==> config.mk <==
export PLATFORM = ihp-sg13g2
export DESIGN_NAME = lcd_init_sequencer
export DESIGN_NICKNAME = d
export VERILOG_FILES = /design/src/rtl/lcd_init_sequencer.sv
export SDC_FILE = /design/constraint.sdc
export NUM_CORES = 2
export LEC_CHECK = 0
export BUFFER_PORTS_ARGS = -buffer_cell sg13g2_buf_2
export CORE_MARGIN = 35
export CORE_UTILIZATION = 42
export DETAILED_ROUTE_END_ITERATION = 10
export GPL_TIMING_DRIVEN = 1
export HOLD_SLACK_MARGIN = 0.15
export PLACE_DENSITY = 0.58
export SKIP_CTS_REPAIR_TIMING = 1
export SLEW_MARGIN = 25
export SYNTH_ARGS = -nofsm -noshare
export SYNTH_HDL_FRONTEND = slang
export SYNTH_SLANG_ARGS = --single-unit
==> constraint.sdc <==
create_clock -name i_clk -period 3.4 [get_ports i_clk]
set_clock_uncertainty 0.2 [all_clocks]
set_input_delay 0.34 -clock i_clk [delete_from_list [all_inputs] [get_ports i_clk]]
set_output_delay 0.34 -clock i_clk [all_outputs]
set_load 0.03 [all_outputs]
==> src/rtl/lcd_init_sequencer.sv <==
// rtl/lcd_init_sequencer.sv - replays a host-loaded init sequence (words, delays, end marker) to the lcd init port.
module lcd_init_sequencer #(
  parameter int DEPTH      = 256,
  parameter int ADDR_W     = 8,
  parameter int DELAY_UNIT = 48000
) (
  input  logic              i_clk,
  input  logic              i_reset_n,
  input  logic              i_wr_en,
  input  logic [ADDR_W-1:0] i_wr_addr,
  input  logic [15:0]       i_wr_data,
  input  logic              i_start,
  output logic [8:0]        o_init_rom,
  output logic              o_init_rdy,
  input  logic              i_init_ack,
  output logic              o_init_done,
  output logic              o_busy,
  output logic              o_error
);

  localparam int PW = (DELAY_UNIT > 1) ? $clog2(DELAY_UNIT) : 1;
  localparam logic [ADDR_W-1:0] LAST_ADDR = ADDR_W'(DEPTH - 1);
  localparam logic [PW-1:0] PRESC_RELOAD = PW'(DELAY_UNIT - 1);

  typedef enum logic [2:0] {
    S_IDLE, S_FETCH, S_DECODE, S_SEND, S_DELAY, S_DONE
  } state_t;

  state_t            r_state, w_state_nxt;
  logic [ADDR_W-1:0] r_addr, w_addr_nxt;
  logic [ADDR_W-1:0] r_raddr;
  logic [15:0]       r_mem [DEPTH];
  logic [15:0]       r_rd_data;
  logic              r_fetch_ph, w_fetch_ph_nxt;
  logic [8:0]        r_rom, w_rom_nxt;
  logic              r_error, w_error_nxt;
  logic [13:0]       r_ticks, w_ticks_nxt;
  logic [PW-1:0]     r_presc, w_presc_nxt;
  logic              w_adv;
  logic              w_busy;

  assign w_busy      = (r_state != S_IDLE) && (r_state != S_DONE);
  assign o_busy      = w_busy;
  assign o_init_rdy  = (r_state == S_SEND);
  assign o_init_done = (r_state == S_DONE);
  assign o_init_rom  = r_rom;
  assign o_error     = r_error;

  // Read address is registered first, then the array read; FETCH therefore spans two cycles.
  always_ff @(posedge i_clk) begin
    if (i_wr_en && !w_busy) begin
      r_mem[i_wr_addr] <= i_wr_data;
    end
    r_raddr   <= r_addr;
    r_rd_data <= r_mem[r_raddr];
  end

  always_ff @(posedge i_clk or negedge i_reset_n) begin
    if (!i_reset_n) begin
      r_state    <= S_IDLE;
      r_addr     <= '0;
      r_fetch_ph <= 1'b0;
      r_rom      <= '0;
      r_error    <= 1'b0;
      r_ticks    <= '0;
      r_presc    <= '0;
    end else begin
      r_state    <= w_state_nxt;
      r_addr     <= w_addr_nxt;
      r_fetch_ph <= w_fetch_ph_nxt;
      r_rom      <= w_rom_nxt;
      r_error    <= w_error_nxt;
      r_ticks    <= w_ticks_nxt;
      r_presc    <= w_presc_nxt;
    end
  end

  always_comb begin
    w_state_nxt    = r_state;
    w_addr_nxt     = r_addr;
    w_fetch_ph_nxt = r_fetch_ph;
    w_rom_nxt      = r_rom;
    w_error_nxt    = r_error;
    w_ticks_nxt    = r_ticks;
    w_presc_nxt    = r_presc;
    w_adv          = 1'b0;

    case (r_state)
      S_IDLE: begin
        if (i_start) begin
          w_state_nxt    = S_FETCH;
          w_addr_nxt     = '0;
          w_fetch_ph_nxt = 1'b0;
        end
      end
      S_FETCH: begin
        if (!r_fetch_ph) begin
          w_fetch_ph_nxt = 1'b1;
        end else begin
          w_fetch_ph_nxt = 1'b0;
          w_state_nxt    = S_DECODE;
        end
      end
      S_DECODE: begin
        if (r_rd_data[15]) begin
          w_state_nxt = S_DONE;
        end else if (r_rd_data[14]) begin
          if (r_rd_data[13:0] == 14'd0) begin
            w_adv = 1'b1;
          end else begin
            w_ticks_nxt = r_rd_data[13:0];
            w_presc_nxt = PRESC_RELOAD;
            w_state_nxt = S_DELAY;
          end
        end else begin
          w_rom_nxt   = r_rd_data[8:0];
          w_state_nxt = S_SEND;
        end
      end
      S_SEND: begin
        if (i_init_ack) begin
          w_adv = 1'b1;
        end
      end
      S_DELAY: begin
        if (r_presc == '0) begin
          if (r_ticks == 14'd1) begin
            w_adv = 1'b1;
          end else begin
            w_ticks_nxt = r_ticks - 14'd1;
            w_presc_nxt = PRESC_RELOAD;
          end
        end else begin
          w_presc_nxt = r_presc - PW'(1);
        end
      end
      S_DONE: begin
        w_state_nxt = S_DONE;
      end
      default: begin
        w_state_nxt = S_IDLE;
      end
    endcase

    // Running off the end of memory never wraps: it finishes with the error flag set.
    if (w_adv) begin
      if (r_addr == LAST_ADDR) begin
        w_state_nxt = S_DONE;
        w_error_nxt = 1'b1;
      end else begin
        w_addr_nxt     = r_addr + ADDR_W'(1);
        w_fetch_ph_nxt = 1'b0;
        w_state_nxt    = S_FETCH;
      end
    end
  end

endmodule

---- After elaboration in Yosys (flattened, before gate mapping) ----
Memory sizes are Yosys's and may differ from the RTL's. A register that Yosys moved wholly into a read port is not among the register bits.
Index checks and enable logic that the tools add are counted.
word-level totals
  register bits after elaboration ......... 60
  word-level logic and storage cells ...... 84
  input bits .............................. 29
  RAM bits ................................ 4096
  memories ................................ 1
memories
  name   depth  bits a word  rd ports  clocked after memory_dff  write ports  RTL line  text
  r_mem  256    16           1         1                         1            32        logic [15:0] r_mem [DEPTH];
cells by class
  equal/unequal tests ..................... 18
  multiplexer cells ....................... 38
  reduce and logical (&&, ||, !) cells .... 14
  bitwise operators ....................... 2
  add/sub/neg operators ................... 3
operator list
  operator                 count
  $mux W16                 5
  $mux W14                 5
  $mux W8                  4
  $pmux W16 S2             1
  $pmux W14 S2             1
  $mux W3                  7
  $logic_not A16 Y1        1
  $sub A16 B1 Y16 const B  1
  $pmux W3 S5              1
  $eq A14 B1 Y1 const B    1
  $logic_not A14 Y1        1
  $sub A14 B1 Y14 const B  1
  $mux W1                  12
  $ne A3 B3 Y1 const B     4
  $ne A2 B2 Y1 const B     5
  $add A8 B1 Y8 const B    1
  $eq A8 B8 Y1 const B     1
  $eq A3 B2 Y1 const B     2
  $eq A3 B3 Y1 const B     2
  $reduce_and A6 Y1        1
  $ne A5 B5 Y1 const B     1
  $reduce_and A5 Y1        1
  $reduce_and A4 Y1        1
  $eq A3 B1 Y1 const B     1
  other kinds (12)         14

---- Depth between registers and ports, before layout ----
  word-level depth ........................ 7
  depth in mapped cells ................... 13
  gate-level depth less buffers ........... 7

---- Least setup slack after synthesis ----
OpenSTA, ideal clock, no wires.
  path type ............................... register to register
  start ................................... reg r_raddr[2]
  end ..................................... reg r_rd_data[1], read port of r_mem
  path buffers ............................ 5
  period minus slack after synthesis ...... 1.810 ns
  data required time ...................... 3.066 ns
  path slack .............................. 1.590 ns
  stages on the path, launching flop included .. 10
  arrival ................................. 1.476 ns
  cells stage by stage .................... dfrbpq_1 -> buf_2 -> buf_4 -> buf_4 -> buf_4 -> buf_4 -> mux4_1 -> mux4_1 -> a221oi_1 -> a221oi_1
RTL lines
  what                    RTL line  text
  start, declared         31        logic [ADDR_W-1:0] r_raddr;
  start signal, assigned  54        r_raddr <= r_addr;
  end, declared           33        logic [15:0] r_rd_data;

---- Final worst setup path ----
  start ................................... reg r_state[0]
  end ..................................... mem r_mem[77][0]
between the ends
  word-level cells in the longest chain between the ends .. 6
  elaborated cells on any way between the ends .. 7
  those cells by class .................... eq/ne (1); mux (2); reduce/logical (4)
RTL lines
  what                                                       RTL line  text
  start, declared                                            29        state_t r_state, w_state_nxt;
  start signal, assigned                                     68        r_state <= w_state_nxt;
  $ne A3 B3 Y1 / $reduce_bool A3 Y1 (equally long branches)  42        assign w_busy = (r_state != S_IDLE) && (r_state != S_DONE);
  $logic_and A1 B1 Y1 (*)                                    42
  $logic_not A1 Y1 (*)                                       51        if (i_wr_en && !w_busy) begin
  $logic_and A1 B1 Y1 (*)                                    51
  $mux W1 (*)                                                51
  $mux W1 (implied by the code) (*)                          52        r_mem[i_wr_addr] <= i_wr_data;
  end, declared                                              32
Every way passes the cells marked *; elsewhere a longest branch is shown, timed or not.

==> results.md <==
* Top cell type's share of synthesized area at between 50% and 60%
* Layout cell share with drive strength beyond 1 at between 6 and 7%
* Metal4 routed WL at roughly 45 mm
* Max-fanout violation count at 9
* TritonCTS Buffers at between 700 and 800
* Routed via count at about 130k
* Post-Syn Area at 354000 µm²
* Area Growth Syn to Fin at 35.6%
* Top cells by area, synth: dfrbpq_1 (58%), mux2_1 (21%), mux4_1 (11%)
* Well Taps at 0
* Routed len/inst at about 44 µm
* Status: finished with violations
* Die extent in x at 989 µm
* Max-slew headroom at between 60 and 70%
* Synth cell types at 36
* CTS tree: done
* DRC viols at 0
* Static leakage at roughly 27000 nW
* Antenna violations before repair at 43
* Pwr dens at approximately 260 nW/µm²
* Crit path required time at 3690 ps
* Std cell rows at 242
* Post-synthesis simple-gate area fraction at 2.70%
* Yosys top cell by area: dfrbpq_1
* Die height at ~990 µm
* CP startpoint: r_state[0]
* Setup WS pre-CTS at -417 ps
* Xor/xnor cell area share of the yosys netlist at less than 1%
* CTS max path bufs at 5
* Final setup vio count at 0
* GPL Wtd Cong at 0.611
* Dpl cells at 17600
* Clock transition at the registers of the reported paths at around 20 ps
* Synth Flop Type: dfrbpq_1
* CP max FO at 8
* Worst hold path type: reg2reg
* Power share of the sequential group at 56.7%
* Sw Pwr at 0.0193 W
* Post-Syn Instances at between 10000 and 15000
* Crit path DAT at between 3000 and 4000 ps
* GR Overflow Total at 0
* I/O pin total at between 40 and 50
* Total power at 0.124 W
* PortBufs at between 40 and 50
* CTS Sinks at ~4200
* Via density at 6.09
* Fmax at between 300 and 400 MHz
* Sw frac at between 15 and 20%
* Pin count of the biggest net entering global routing at 17
* Clock share of power at 38.2%
* Number of global-route vias before repair at 125000
* Initial core utilization at a little over two fifths
* Largest family of logic cells by synthesized area: multiplexers
* Placeable Area at 840000 µm²
* Drt first pass iters at 5
* Dpl cell area at about 390000 µm²
* Final ANT Viol Nets at 0
* Int Pwr at ~0.10 W
* Nets at around 22000
* WL Metal3 at about 450 mm
* Post-Layout Cell Count at 22100
* Htree depth at 7
* Clock root buffer: buf_16
* Reg-to-reg critical path startpoint: r_state[0]
* Synth Area per Inst at roughly 28 µm²
* Final Slew Violations at 0
* Hold Fails Final Rpt at 0
* Initial drt markers at 8375
* Routed length on Metal2 at ~460 mm
* Unrepaired setup endpoints after global routing: no
* Post-synthesis mux area share at around a third
* Setup WS post-layout at ~140 ps
* Sequential area share after synthesis at roughly 58%
* Critical path type: reg2reg
* Compound-Gate Fraction of Synth Area at under 10%
* CP startpoint kind: register
* Most frequent cells after synthesis: mux2_1 (4197), dfrbpq_1 (4172), mux4_1 (1045)
* Final period util at between 90% and 100%
* Synth Register Bits at ~4200
* Min cycle time layout at about 3300 ps
* TNS Setup at 0 ps
* Clock Latency Late Sink at 620 ps
* Failing checks: max-fanout violations
* HPWL after DPL at roughly 700 mm
* Maximum VDD drop at roughly 32 mV
* Count leader, synth: mux2_1
* WL final at approximately 1000 mm
* Slew @ Worst Pin at 984 ps
* Die Footprint at roughly 1000000 µm²
* HP Start: r_presc[4]
* Comb pwr share at under 10%
* First-pass GRT wire length at between 1000 and 1500 mm
* Max-cap violations at 0
* Design area at approximately 480000 µm²
* CP Capture Type: register
* Synthesis Warnings at 1
* Global-route usage over all layers at around an eighth
logic make-up after synthesis:
logic type	count (synthesis)
AO/OA/AOI/OAI	608
flip-flops	4172
AND/OR/NAND/NOR	1120
other	1
multiplexers	5242
buffers and inverters	1581
XOR/XNOR	7
worst max-delay path: stages, from the launching register on:
cell and delay (ps):
dfrbpq_1 240, xnor2_1 150, and3_1 310, inv_1 120, nor3_2 290, nand2_1 510, buf_1 220, nor2_1 280
buf_2 270, mux2_1 200, dlygate4sd3_1 370
stage by stage:
step           utilization (%)  hold WS (ps)
2_1_floorplan                -         -8.93
3_3_place_gp              46.1          24.1
3_5_place_dp              46.1          24.2
4_1_cts                   50.0          -545
5_1_grt                   57.2           127
6_report                  57.2           113
layout by cell type (no fill, tap or decap), types with 46 or more instances in the layout:
master            n
nand2_1         269
nor2b_1          48
dfrbpq_1       4170
a221oi_1         46
tiehi          4120
nor3_1           62
nand3_1          69
buf_4           170
mux2_1         4197
or2_1            83
nor4_1           63
nand2b_1        116
buf_1          1598
dlygate4sd3_1  3674
a22oi_1         230
mux4_1         1045
a21oi_1         106
buf_2           459
buf_8           102
o21ai_1         207
buf_16          731
nor2_1          293
metal layers:
layer   share of wire, %  track usage [%]
Metal2                48             25.4
Metal3                47             20.3
Metal4               4.6            0.860
Metal5               1.3            0.403
cell type report:
| cell class | instances | area [µm²] |
|---|---|---|
| Fill cell | 41200 | 360000 |
| Sequential cell | 4172 | 204000 |
| Multi-Input combinational cell | 6977 | 132000 |
| Timing Repair Buffer | 6004 | 80700 |
| Clock buffer | 730 | 33100 |
| Tie cell | 4120 | 29900 |
| Inverter | 37 | 203 |
| Antenna cell | 27 | 147 |
| Clock inverter | 1 | 5.44 |
registers in the layout, indices dropped and copies added, names as in the netlist:
name / count
r_state: 3
r_raddr: 8
o_error: 1
o_init_rom: 9
r_fetch_ph: 1
r_presc: 16
r_addr: 8
r_mem: 4096
r_rd_data: 16
r_ticks: 14
final timing paths:
check	end	slack, ps	depth (start not counted)
worst max register to register	r_mem[77][0]	140	10
worst max-delay path	r_mem[77][0]	140	10
worst min-delay path	r_presc[4]	110	2
max in group asynchronous	o_init_rom[3]	1650	6
worst min register to register	r_presc[4]	110	2
min in group asynchronous	r_ticks[1]	550	3
power by group through the flow:
stage / clock, W / combinational [W] / sequential (W)
2_1_floorplan: 0 / 0.00261 / 0.0705
3_3_place_gp: 0 / 0.00377 / 0.0708
3_5_place_dp: 0 / 0.00379 / 0.0709
4_1_cts: 0.0472 / 0.00382 / 0.0703
5_1_grt: 0.0491 / 0.00679 / 0.0704
6_report: 0.0473 / 0.00635 / 0.0702
Note: power is estimated with default switching activity, not from simulation.
